<file path="config.mk">
export PLATFORM = ihp-sg13g2
export DESIGN_NAME = ripple_carry_adder
export DESIGN_NICKNAME = d
export VERILOG_FILES = /design/src/rtl/rca_pkg.sv /design/src/rtl/full_adder.sv /design/src/rtl/ripple_carry_adder.sv
export SDC_FILE = /design/constraint.sdc
export NUM_CORES = 1
export LEC_CHECK = 0
export BUFFER_PORTS_ARGS = -buffer_cell sg13g2_buf_2
export CORE_AREA = 20 20 83 86
export CTS_BUF_LIST = sg13g2_buf_8 sg13g2_buf_16
export CTS_CLUSTER_SIZE = 8
export DETAILED_ROUTE_END_ITERATION = 6
export DIE_AREA = 0 0 103 106
export HOLD_SLACK_MARGIN = 0.03
export PLACE_DENSITY = 0.63
export SLEW_MARGIN = 40
export SYNTH_ARGS = -nofsm -noshare
export SYNTH_HDL_FRONTEND = slang
export SYNTH_SLANG_ARGS = --single-unit
</file>
<file path="constraint.sdc">
create_clock -name clk -period 1.5 [get_ports clk]
set_input_delay 0.3 -clock clk [delete_from_list [all_inputs] [get_ports clk]]
set_output_delay 0.3 -clock clk [all_outputs]
set_load 0.02 [all_outputs]
</file>
<file path="src/rtl/rca_pkg.sv">
// Shared constants for the ripple-carry adder slice.
// Latency: n/a (declarations only).
// Backpressure: n/a.
//
// Contents: RCA_DEFAULT_WIDTH, the operand width used when the adder is
// instantiated without an explicit WIDTH override.
package rca_pkg;

  localparam int RCA_DEFAULT_WIDTH = 8;

endpackage : rca_pkg

</file>
<file path="src/rtl/full_adder.sv">
// One-bit full adder, the ripple stage of the adder chain.
// Latency: purely combinational.
// Backpressure: none.
//
// Ports:
//   a, b  - operand bits
//   cin   - carry into this bit
//   s     - sum bit
//   cout  - carry out of this bit
module full_adder (
  input  logic a,
  input  logic b,
  input  logic cin,
  output logic s,
  output logic cout
);

  logic p;  // propagate: carry-in passes through when exactly one operand bit is set

  assign p    = a ^ b;
  assign s    = p ^ cin;
  assign cout = (a & b) | (cin & p);

endmodule : full_adder

</file>
<file path="src/rtl/ripple_carry_adder.sv">
// Registered WIDTH-bit ripple-carry adder: {carry_out, sum} = a + b + carry_in.
// Latency: 1 cycle, one addition per cycle, back-to-back in_valid supported.
// Backpressure: none; results captured only when in_valid, otherwise held.
//
// Ports:
//   clk, rst_n          - clock and asynchronous active-low reset
//   in_valid            - a, b, carry_in valid this cycle
//   a, b, carry_in      - unsigned operands and carry into bit 0
//   sum, carry_out      - registered result (held while in_valid is low)
//   out_valid           - registered copy of in_valid, marks a fresh result
module ripple_carry_adder
  import rca_pkg::*;
#(
  parameter int WIDTH = RCA_DEFAULT_WIDTH
) (
  input  logic             clk,
  input  logic             rst_n,
  input  logic             in_valid,
  input  logic [WIDTH-1:0] a,
  input  logic [WIDTH-1:0] b,
  input  logic             carry_in,
  output logic [WIDTH-1:0] sum,
  output logic             carry_out,
  output logic             out_valid
);

  // Carry chain: c[i] enters bit i, c[WIDTH] is the final carry out.
  logic [WIDTH:0]   c;
  logic [WIDTH-1:0] s;

  assign c[0] = carry_in;

  // Each stage waits on the previous stage's carry; this chain is the
  // critical path from a/b/carry_in to the result register D input.
  for (genvar i = 0; i < WIDTH; i++) begin : g_fa
    full_adder u_fa (
      .a    (a[i]),
      .b    (b[i]),
      .cin  (c[i]),
      .s    (s[i]),
      .cout (c[i+1])
    );
  end

  logic [WIDTH-1:0] sum_q, sum_d;
  logic             carry_out_q, carry_out_d;
  logic             out_valid_q;

  // Result registers only load on valid input; otherwise keep the last result.
  always_comb begin
    sum_d       = sum_q;
    carry_out_d = carry_out_q;
    if (in_valid) begin
      sum_d       = s;
      carry_out_d = c[WIDTH];
    end
  end

  always_ff @(posedge clk or negedge rst_n) begin
    if (!rst_n) begin
      sum_q       <= '0;
      carry_out_q <= 1'b0;
      out_valid_q <= 1'b0;
    end else begin
      sum_q       <= sum_d;
      carry_out_q <= carry_out_d;
      out_valid_q <= in_valid;
    end
  end

  assign sum       = sum_q;
  assign carry_out = carry_out_q;
  assign out_valid = out_valid_q;

endmodule : ripple_carry_adder

</file>
* Yosys cells after proc, flatten, opt, wreduce, memory -nomap -nowiden
Cells that the tools add are included.
Widths: inputs -> output; s select.
** Word-level totals
- Word-level logic and storage cells :: 43
- Output and inout bits :: 10
- Bits of input ports :: 20
- Register bits :: 10
** Operators by class
- Bitwise operators :: 40
** Operators by type and width (count)
- $and 1x1->1 :: 16
- $xor 1x1->1 :: 16
- $or 1x1->1 :: 8

* Longest topological paths before layout
Gate-level depths: netlist of the first run.
- Depth in word-level cells :: 17
- Depth in mapped cells :: 6
- Gate-level depth less buffers :: 6

* Modules after synthesis
Synthesis of the first run repeated with hierarchy kept, for this count alone.
** Unflattened totals
- Cell total of the unflattened synthesis :: 60
- Area, all modules :: 1119.5 µm²
** Modules (own cells, without submodules)
- ripple_carry_adder :: cells an instance 20, sequential area each 489.9 µm², area each 698.5 µm², times used 1
- full_adder :: cells an instance 5, sequential area each 0.0 µm², area each 52.6 µm², times used 8

* Least setup slack after synthesis of the first run
OpenSTA, ideal clock, no wires.
- Kind :: input-to-reg
- From :: in carry_in
- To :: reg sum_q[5], in the netlist sum[5]
- Required time :: 1.382 ns
- Path slack :: 0.403 ns
- Arrival :: 0.979 ns
- Setup time :: 0.118 ns
- Stages :: 6
- Buffers on the path :: 0
- Cells stage by stage :: a21oi_2 nor3_2 a21o_1 a221oi_1 xnor2_1 mux2_1
** Between the ends
- Cells in the longest elaborated chain, start to end :: 11
** RTL lines
- from (decl) :: line ripple_carry_adder.sv:21 : input logic carry_in,
- $and 1x1->1 :: line full_adder.sv:22 : assign cout = (a & b) | (cin & p);
- $or 1x1->1 :: line full_adder.sv:22
- $and 1x1->1 :: line full_adder.sv:22
- $or 1x1->1 :: line full_adder.sv:22
- $and 1x1->1 :: line full_adder.sv:22
- $or 1x1->1 :: line full_adder.sv:22
- $and 1x1->1 :: line full_adder.sv:22
- $or 1x1->1 :: line full_adder.sv:22
- $and 1x1->1 :: line full_adder.sv:22
- $or 1x1->1 :: line full_adder.sv:22
- $xor 1x1->1 :: line full_adder.sv:21 : assign s = p ^ cin;
- to (signal assigned) :: line ripple_carry_adder.sv:65 : sum_q <= sum_d;
- to (decl) :: line ripple_carry_adder.sv:45 : logic [WIDTH-1:0] sum_q, sum_d;
Every way passes these cells.
A chain may end at the register's enable or synchronous reset.

* Worst setup path after layout of the first run
Same ends and word-level chain as after synthesis.

==> impl_metrics.env, run 1 <==
export IMPL_path_clk_slew_ns=0.02
export IMPL_nets=140
export IMPL_timing_hold_ws_ns=0.295
export IMPL_ant_nets=0
export IMPL_n_tap_cell=0
export IMPL_cts_hold_buf=0
export IMPL_grt_pass1_wl_um=4280
export IMPL_critical_path_top_delay_family="compound AO/OA/AOI/OAI gates"
export IMPL_clock_sinks=10
export IMPL_clockRootBuffer="buf_8"
export IMPL_start_util_pct=34.3
export IMPL_rows=16
export IMPL_p_per_area_nw_per_um2=513
export IMPL_syn_inst=84
export IMPL_finClkSkew_ns=0
export IMPL_numCtsBuffers=3
export IMPL_cp_arrival_ns=1.18
export IMPL_diodes=0
export IMPL_drc=0
export IMPL_overflow=0
export IMPL_path_max_fanout=5
export IMPL_crit_path_top_delay_cell="a221oi_1"
export IMPL_groute_usage_overall_pct=3.60
export IMPL_syn_nets=104
export IMPL_core_sq_um=3770
export IMPL_relSlewSlack_pct=89.2
export IMPL_post_route_min_period_ns=1.17
export IMPL_syn_area_sq_um=1300
export IMPL_antenna_found_initial=0
export IMPL_fillerInstances=244
export IMPL_max_freq_ghz=0.855
export IMPL_wl_metal2_um=1450
export IMPL_tightest_slew_ns=0.270
export IMPL_wl_um=2580
export IMPL_clockBufferDepth=2
export IMPL_ys_warn_count=1
export IMPL_cp_start_kind="input port"
export IMPL_status="finished clean"
export IMPL_drtIter0Drc=15
export IMPL_cts_resized=0
export IMPL_crit_required_ns=1.51
export IMPL_path_buf_inv=1
export IMPL_synth_comb_area_leader="simple AND/OR/NAND/NOR gates"
export IMPL_synthMuxAreaShare_pct=7.00
export IMPL_ff2ff_setup_slack_ns=1.04
export IMPL_hold_path_class="input port to flop"
export IMPL_cts_setup_buffers=0
export IMPL_critPathKind="input port to flop"
export IMPL_clk_latency_ns=0.12
export IMPL_avgRoutedWirePerCell_um=21.9
export IMPL_finalCritPeriodShare_pct=78.0
export IMPL_wl_metal4_um=82
export IMPL_cp_slowest_stage_delay_ns=0.25
export IMPL_ir_drop_mv=1.05
export IMPL_area_growth_pct=26.9
export IMPL_synth_compound_area_share_pct=16.8
export IMPL_ys_types=21
export IMPL_grt_max_degree=9
export IMPL_ys_ff_latch=10
export IMPL_rsz0062_at_grt="false"
export IMPL_synthSimpleGateAreaFrac_pct=18.2
export IMPL_cts_tree="done"
export IMPL_setup_violations=0
export IMPL_drv_fanout=0
export IMPL_leakagePower_uw=0.140
export IMPL_drive_gt1_share_pct=29.7
export IMPL_metal3RoutedLength_um=1050
export IMPL_num_vias=667
export IMPL_synth_xor_area_share_pct=17.9
export IMPL_dp_hpwl_um=2270
export IMPL_drt_first_pass_iters=4
export IMPL_io_buffers=29
export IMPL_die_x_um=103
export IMPL_ioPinCount=30
export IMPL_grt_pass1_vias=709
export IMPL_seq_area_frac_synth_pct=37.8
export IMPL_viasPerCell=5.65
export IMPL_maxSlewViolCount=0
export IMPL_critPathCaptureType="flop"
export IMPL_avgSynthCellArea_sq_um=15.4
export IMPL_cap_violations=0
export IMPL_cp_cell_sequence="buf_2, a21oi_2, nor3_2, a21o_1, a221oi_1, xnor2_1, mux2_1"
export IMPL_fin_setup_tns_ns=0
export IMPL_die_h_um=106
export IMPL_dieArea_sq_um=10900
export IMPL_hold_viol_final=0
export IMPL_h_tree_depth=1
export IMPL_gp_congestion=0.522
-- cell usage in the layout (no fill, tap or decap), types with 3 or more instances in the layout --
cell type / Yosys / routed
a21oi_1: 6 / 6
buf_1: 1 / 3
buf_2: 0 / 29
buf_8: 0 / 3
dfrbpq_1: 10 / 10
inv_1: 4 / 4
mux2_1: 5 / 5
nand3_1: 5 / 5
nor2_1: 10 / 10
nor3_1: 4 / 4
o21ai_1: 8 / 8
xnor2_1: 10 / 10
xor2_1: 6 / 6
-- stage by stage --
stage	area (sq um)	worst slack (ns)	power (uW)	cells	utilization (%)
after floorplan	1300	0.403	554	84	-
after CTS	1640	0.319	853	118	43.6
after global routing	1640	0.251	887	118	43.6
after global placement	1570	0.199	642	115	41.7
after detailed placement	1570	0.189	645	115	41.7
final	1640	0.330	843	118	43.6
-- path summary, 6_finish.rpt --
kind                                            end  cells past startpoint                from
worst min-delay path            out_valid$_DFF_PN0_                      1            in_valid
worst min register to register   sum[7]$_DFFE_PN0P_                      2  sum[7]$_DFFE_PN0P_
max in group asynchronous        sum[0]$_DFFE_PN0P_                      2               rst_n
min in group asynchronous       out_valid$_DFF_PN0_                      1               rst_n
worst max register to register   sum[6]$_DFFE_PN0P_                      2  sum[6]$_DFFE_PN0P_
worst max-delay path             sum[5]$_DFFE_PN0P_                      7            carry_in
-- layout make-up --
cell class	count	area [sq um]	share of cell area [%]
multi-input combinational	69	777	47.2
sequential	10	490	29.8
inverter	4	21.8	1.32
timing repair buffer	32	285	17.3
clock buffer	3	70.8	4.30
-- power breakdown --
group	switching (uW)	internal (uW)	total, uW
Combinational	107	94.2	201
Clock	59.1	147	206
Sequential	16.0	420	436
Total	182	661	843
-- synthesized netlist by cell type --
master / number / share of area, %
a22oi_1: 2 / 1.7
xnor2_1: 10 / 11
dfrbpq_1: 10 / 38
and2_1: 1 / 0.70
a21oi_1: 6 / 4.2
nor2_1: 10 / 5.6
and3_1: 1 / 0.98
buf_1: 1 / 0.56
nor3_1: 4 / 2.8
nand2_1: 2 / 1.1
nor2_2: 1 / 0.84
xor2_1: 6 / 6.7
o21ai_1: 8 / 5.6
a221oi_1: 2 / 2.2
nor3_2: 1 / 1.3
nand3_1: 5 / 3.5
inv_1: 4 / 1.7
nand2b_1: 2 / 1.4
a21o_1: 2 / 2.0
a21oi_2: 1 / 1.1
mux2_1: 5 / 7.0
-- registers in the layout, summed over array words and instances, names as in the netlist --
name,cells
carry_out,1
sum,8
out_valid,1
-- kinds of logic (layout without fill, tap and decap cells) --
logic type	after synthesis	count (layout)
buffers and inverters	5	39
muxes	5	5
xor gates and xnor gates	16	16
AOI/OAI and AO/OA	21	21
and+or+nand+nor	27	27
DFF	10	10
-- layer usage --
metal / GRT usage, % / share of wire [%]
Metal2: 10.1 / 56
Metal3: 5.07 / 41
Metal4: 0 / 3.2
Metal5: 0 / 0
No activity file was read; power rests on OpenSTA's default activity.
==> run 2, diff against run 1 <==
- PLACE_DENSITY: 0.63 -> 0.65
- clock period: 1.5 -> 1 ns (I/O delays scaled with it)
==> impl_metrics.env, run 2 (synthesized netlist as in run 1, its figures left out) <==
export IMPL_grtUsagemetal4_pct=0
export IMPL_metal2_usage_pct=10.2
export IMPL_cts_tree="done"
export IMPL_n_tap_cell=0
export IMPL_path_max_fanout=3
export IMPL_violations="setup timing"
export IMPL_clk_latency_ns=0.12
export IMPL_crit_required_ns=1.00
export IMPL_post_route_min_period_ns=1.00
export IMPL_dieArea_sq_um=10900
export IMPL_h_tree_depth=1
export IMPL_cp_start_kind="input port"
export IMPL_final_cell_mix="buf_1 (31), buf_2 (24), xnor2_1 (10), dfrbpq_1 (10), buf_8 (10)"
export IMPL_drv_fanout=0
export IMPL_clockBufferDepth=2
export IMPL_ant_nets=0
export IMPL_num_vias=808
export IMPL_area_growth_pct=63.4
export IMPL_ir_drop_mv=2.13
export IMPL_cp_slowest_stage_delay_ns=0.15
export IMPL_grt_max_degree=9
export IMPL_max_freq_ghz=0.997
export IMPL_drtIter0Drc=55
export IMPL_die_x_um=103
export IMPL_clockRootBuffer="buf_8"
export IMPL_hold_viol_final=0
export IMPL_tightest_slew_ns=0.180
export IMPL_crit_path_top_delay_cell="a221oi_1"
export IMPL_grt_pass1_wl_um=4560
export IMPL_path_clk_slew_ns=0.02
export IMPL_drt_first_pass_iters=4
export IMPL_maxSlewViolCount=0
export IMPL_die_h_um=106
export IMPL_numCtsBuffers=3
export IMPL_metal3RoutedLength_um=1320
export IMPL_ioPinCount=30
export IMPL_diodes=0
export IMPL_cap_violations=0
export IMPL_core_sq_um=3770
export IMPL_pre_cts_ws_ns=-0.131
export IMPL_fillerInstances=227
export IMPL_finalPower_uw=1350
export IMPL_wl_um=3190
export IMPL_drive_gt1_share_pct=29.1
export IMPL_busiest_layer="Metal2"
export IMPL_p_per_area_nw_per_um2=639
export IMPL_hold_path_class="input port to flop"
export IMPL_finalCritPeriodShare_pct=100
export IMPL_status="finished with violations"
export IMPL_clock_sinks=10
export IMPL_instances_no_fill=151
export IMPL_relSlewSlack_pct=92.8
export IMPL_overflow=0
export IMPL_leakagePower_uw=0.119
export IMPL_critPathCaptureType="flop"
export IMPL_finalWorstSetupSlack_ns=-0.00316
export IMPL_cp_arrival_ns=1.01
export IMPL_wl_metal4_um=89
export IMPL_setup_violations=1
export IMPL_start_util_pct=34.3
export IMPL_largest_reg_flops=8
export IMPL_grt_pass1_vias=808
export IMPL_io_buffers=29
export IMPL_viasPerCell=5.35
export IMPL_dp_hpwl_um=2500
export IMPL_nets=173
export IMPL_grtUsagemetal3_pct=5.92
export IMPL_groute_usage_overall_pct=3.87
export IMPL_drc=0
export IMPL_cts_hold_buf=0
export IMPL_finClkSkew_ns=0
export IMPL_gp_congestion=0.555
export IMPL_critPathKind="input port to flop"
export IMPL_wl_metal2_um=1780
export IMPL_avgRoutedWirePerCell_um=21.1
export IMPL_dp_cells=143
export IMPL_layout_commonest_cell="buf_1"
export IMPL_cp_cell_sequence="buf_8, nand2_2, nand2b_1, a21o_1, a221oi_1, buf_2, xnor2_1, mux2_1"
export IMPL_rows=16
export IMPL_antenna_found_initial=0
export IMPL_rsz0062_at_grt="true"
==> run 2: cell count changes in the layout (fill, tap and decap cells not counted) <==
cell	before	now
nand2_1	2	0
nand2_2	0	2
buf_2	29	24
nor2_2	1	3
buf_8	3	10
buf_16	0	3
nor2_1	10	8
buf_1	3	31
==> run 2: what timing repair did <==
action / CTS / global route
pin swaps: 5 / 13
endpoints found under the setup margin: 1 / 6
gates resized for setup: 3 / 14
setup buffers: 1 / 4
==> run 2: cell type report <==
cell class	count	area [sq um]	share of cell area, %
Multi-Input combinational cell	69	791	37.4
Timing Repair Buffer	65	744	35.1
Sequential cell	10	490	23.1
Clock buffer	3	70.8	3.34
Inverter	4	21.8	1.03
==> run 2: report_power, final <==
part           switching, uW  internal, uW  total [uW]
Sequential              23.2           631         654
Combinational            183           208         391
Clock                   89.1           220         309
==> run 2: critical path: cells and delay by family <==
kind                   cells  cell delay [ns]
AND/OR/NAND/NOR            2             0.12
AO/OA/AOI/OAI              2             0.29
XOR/XNOR                   1             0.10
buffers and inverters      2             0.19
multiplexers               1             0.10
==> run 2: metrics by stage <==
stage	hold WS, ns	setup TNS [ns]	util (%)	instance area [sq um]
after floorplan	0.232	0	-	1300
after detailed placement	0.289	-0.636	47.3	1790
final	0.208	-0.00316	56.1	2120
after CTS	0.203	0	49.7	1870
after global placement	0.286	-0.513	47.3	1790
after global routing	0.203	-0.172	56.1	2120
==> run 2: routing by layer <==
layer,share of wire [%],up-vias
Metal1,-,440
Metal2,56,351
Metal3,41,17
Metal4,2.8,0
Metal5,0,-
==> run 2: worst paths after layout <==
path / startpoint / endpoint / slack, ns / depth (start not counted)
setup / recovery: a[1] / sum[5]$_DFFE_PN0P_ / -0.003 / 8
hold / removal: in_valid / out_valid$_DFF_PN0_ / 0.21 / 1
max in group asynchronous: rst_n / sum[4]$_DFFE_PN0P_ / 0.55 / 2
min in group asynchronous: rst_n / sum[1]$_DFFE_PN0P_ / 0.26 / 1
setup reg to reg: sum[6]$_DFFE_PN0P_ / sum[6]$_DFFE_PN0P_ / 0.55 / 2
hold reg to reg: carry_out$_DFFE_PN0P_ / carry_out$_DFFE_PN0P_ / 0.30 / 2
==> run 3, diff against run 2 <==
- CORE_AREA: 20 20 83 86 -> 18 18 81 84
- DIE_AREA: 0 0 103 106 -> 0 0 99 102
==> impl_metrics.env, run 3 (synthesized netlist as in run 1, its figures left out) <==
export IMPL_status="finished clean"
export IMPL_n_tap_cell=0
export IMPL_core_sq_um=4010
export IMPL_timing_hold_ws_ns=0.201
export IMPL_critPathKind="input port to flop"
export IMPL_grt_max_degree=8
export IMPL_ant_nets=0
export IMPL_start_util_pct=32.3
export IMPL_grt_pass1_wl_um=4480
export IMPL_drv_fanout=0
export IMPL_ir_drop_mv=1.06
export IMPL_relSlewSlack_pct=93.1
export IMPL_numCtsBuffers=3
export IMPL_h_tree_depth=1
export IMPL_nets=170
export IMPL_clockRootBuffer="buf_8"
export IMPL_max_freq_ghz=1.01
export IMPL_rows=17
export IMPL_grtUsagemetal3_pct=6.06
export IMPL_hold_path_class="input port to flop"
export IMPL_tightest_slew_ns=0.174
export IMPL_drive_gt1_share_pct=27.0
export IMPL_instances_no_fill=148
export IMPL_final_util_pct=50.5
export IMPL_finalCritPeriodShare_pct=98.9
export IMPL_drt_first_pass_iters=4
export IMPL_final_cell_mix="buf_1 (31), buf_2 (27), xnor2_1 (10), dfrbpq_1 (10), nor2_1 (9)"
export IMPL_die_x_um=99
export IMPL_metal2_usage_pct=10.5
export IMPL_finClkSkew_ns=0
export IMPL_ioPinCount=30
export IMPL_cp_start_kind="input port"
export IMPL_post_route_min_period_ns=0.989
export IMPL_gp_congestion=0.474
export IMPL_clock_sinks=10
export IMPL_fin_setup_tns_ns=0
export IMPL_io_buffers=29
export IMPL_avgRoutedWirePerCell_um=19.6
export IMPL_hold_viol_final=0
export IMPL_pre_cts_ws_ns=-0.185
export IMPL_ff_latch_area_sq_um=490
export IMPL_die_h_um=102
export IMPL_wl_um=2910
export IMPL_area_growth_pct=56.2
export IMPL_dp_cells=141
export IMPL_cp_arrival_ns=0.99
export IMPL_num_vias=766
export IMPL_setup_violations=0
export IMPL_dp_hpwl_um=2430
export IMPL_grtUsagemetal4_pct=0
export IMPL_drc=0
export IMPL_crit_required_ns=1.00
export IMPL_multi_input_area_sq_um=789
export IMPL_path_max_fanout=3
export IMPL_fillerInstances=241
export IMPL_clockBufferDepth=2
export IMPL_leakagePower_uw=0.139
export IMPL_busiest_layer="Metal2"
export IMPL_path_clk_slew_ns=0.02
export IMPL_drtIter0Drc=27
export IMPL_dieArea_sq_um=10100
export IMPL_finalWorstSetupSlack_ns=0.0109
export IMPL_maxSlewViolCount=0
export IMPL_critPathCaptureType="flop"
export IMPL_viasPerCell=5.18
export IMPL_diodes=0
export IMPL_grt_pass1_vias=785
export IMPL_p_per_area_nw_per_um2=662
export IMPL_cts_tree="done"
export IMPL_clk_latency_ns=0.12
export IMPL_layout_commonest_cell="buf_1"
export IMPL_antenna_found_initial=0
export IMPL_rsz0062_at_grt="true"
export IMPL_largest_reg_flops=8
export IMPL_cap_violations=0
export IMPL_groute_usage_overall_pct=4.03
export IMPL_overflow=0
run 3: cell count changes in the layout (fill, tap and decap cells not counted):
cell and delta:
a21oi_1 -1, buf_8 -7, buf_16 +1, nand2_2 -1
nand2_1 +1, nor2_2 -1, a21oi_2 +1, buf_2 +3
nor2_1 +1
run 3: per-stage QoR:
step,total power (uW),area (sq um)
3_5_place_dp,995,1760
6_report,1340,2020
5_1_grt,1400,2020
4_1_cts,1310,1840
2_1_floorplan,831,1300
3_3_place_gp,986,1760
run 3: layout make-up:
cell class	count	area share, %
Clock buffer	3	3.50
Sequential cell	10	24.2
Multi-Input combinational cell	69	39.0
Inverter	4	1.08
Timing Repair Buffer	62	32.2
run 3: critical path, stage by stage:
cell     delay (ns)
buf_2          0.06
xor2_1         0.13
and3_1         0.16
o21ai_1        0.05
o21ai_1        0.17
xnor2_1        0.13
a21oi_1        0.08
run 3: final timing paths:
| check | start | to | slack (ns) | cells after the start |
|---|---|---|---|---|
| setup / recovery | b[4] | sum[7]$_DFFE_PN0P_ | 0.01 | 7 |
| hold / removal | in_valid | out_valid$_DFF_PN0_ | 0.20 | 1 |
| setup reg to reg | sum[6]$_DFFE_PN0P_ | sum[6]$_DFFE_PN0P_ | 0.55 | 2 |
| hold reg to reg | sum[3]$_DFFE_PN0P_ | sum[3]$_DFFE_PN0P_ | 0.30 | 2 |
| max in group asynchronous | rst_n | sum[4]$_DFFE_PN0P_ | 0.50 | 2 |
| min in group asynchronous | rst_n | carry_out$_DFFE_PN0P_ | 0.31 | 1 |
run 3: timing repair:
action / 4_1_cts / 5_1_grt
setup buffers: 1 / 3
setup endpoints to repair: 4 / 5
hold buffers: 0 / 0
pin swaps: 2 / 15
gates resized for setup: 0 / 12
run 3: power by group:
part / switching, uW / internal [uW] / total (uW)
combinational: 175 / 192 / 366
sequential: 25.1 / 631 / 656
clock: 96.8 / 220 / 317
run 3: per-layer routing:
metal / vias to the layer above / wire, um
Metal1: 430 / -
Metal2: 334 / 1650
Metal3: 2 / 1260
Metal4: 0 / 5
Metal5: - / 0
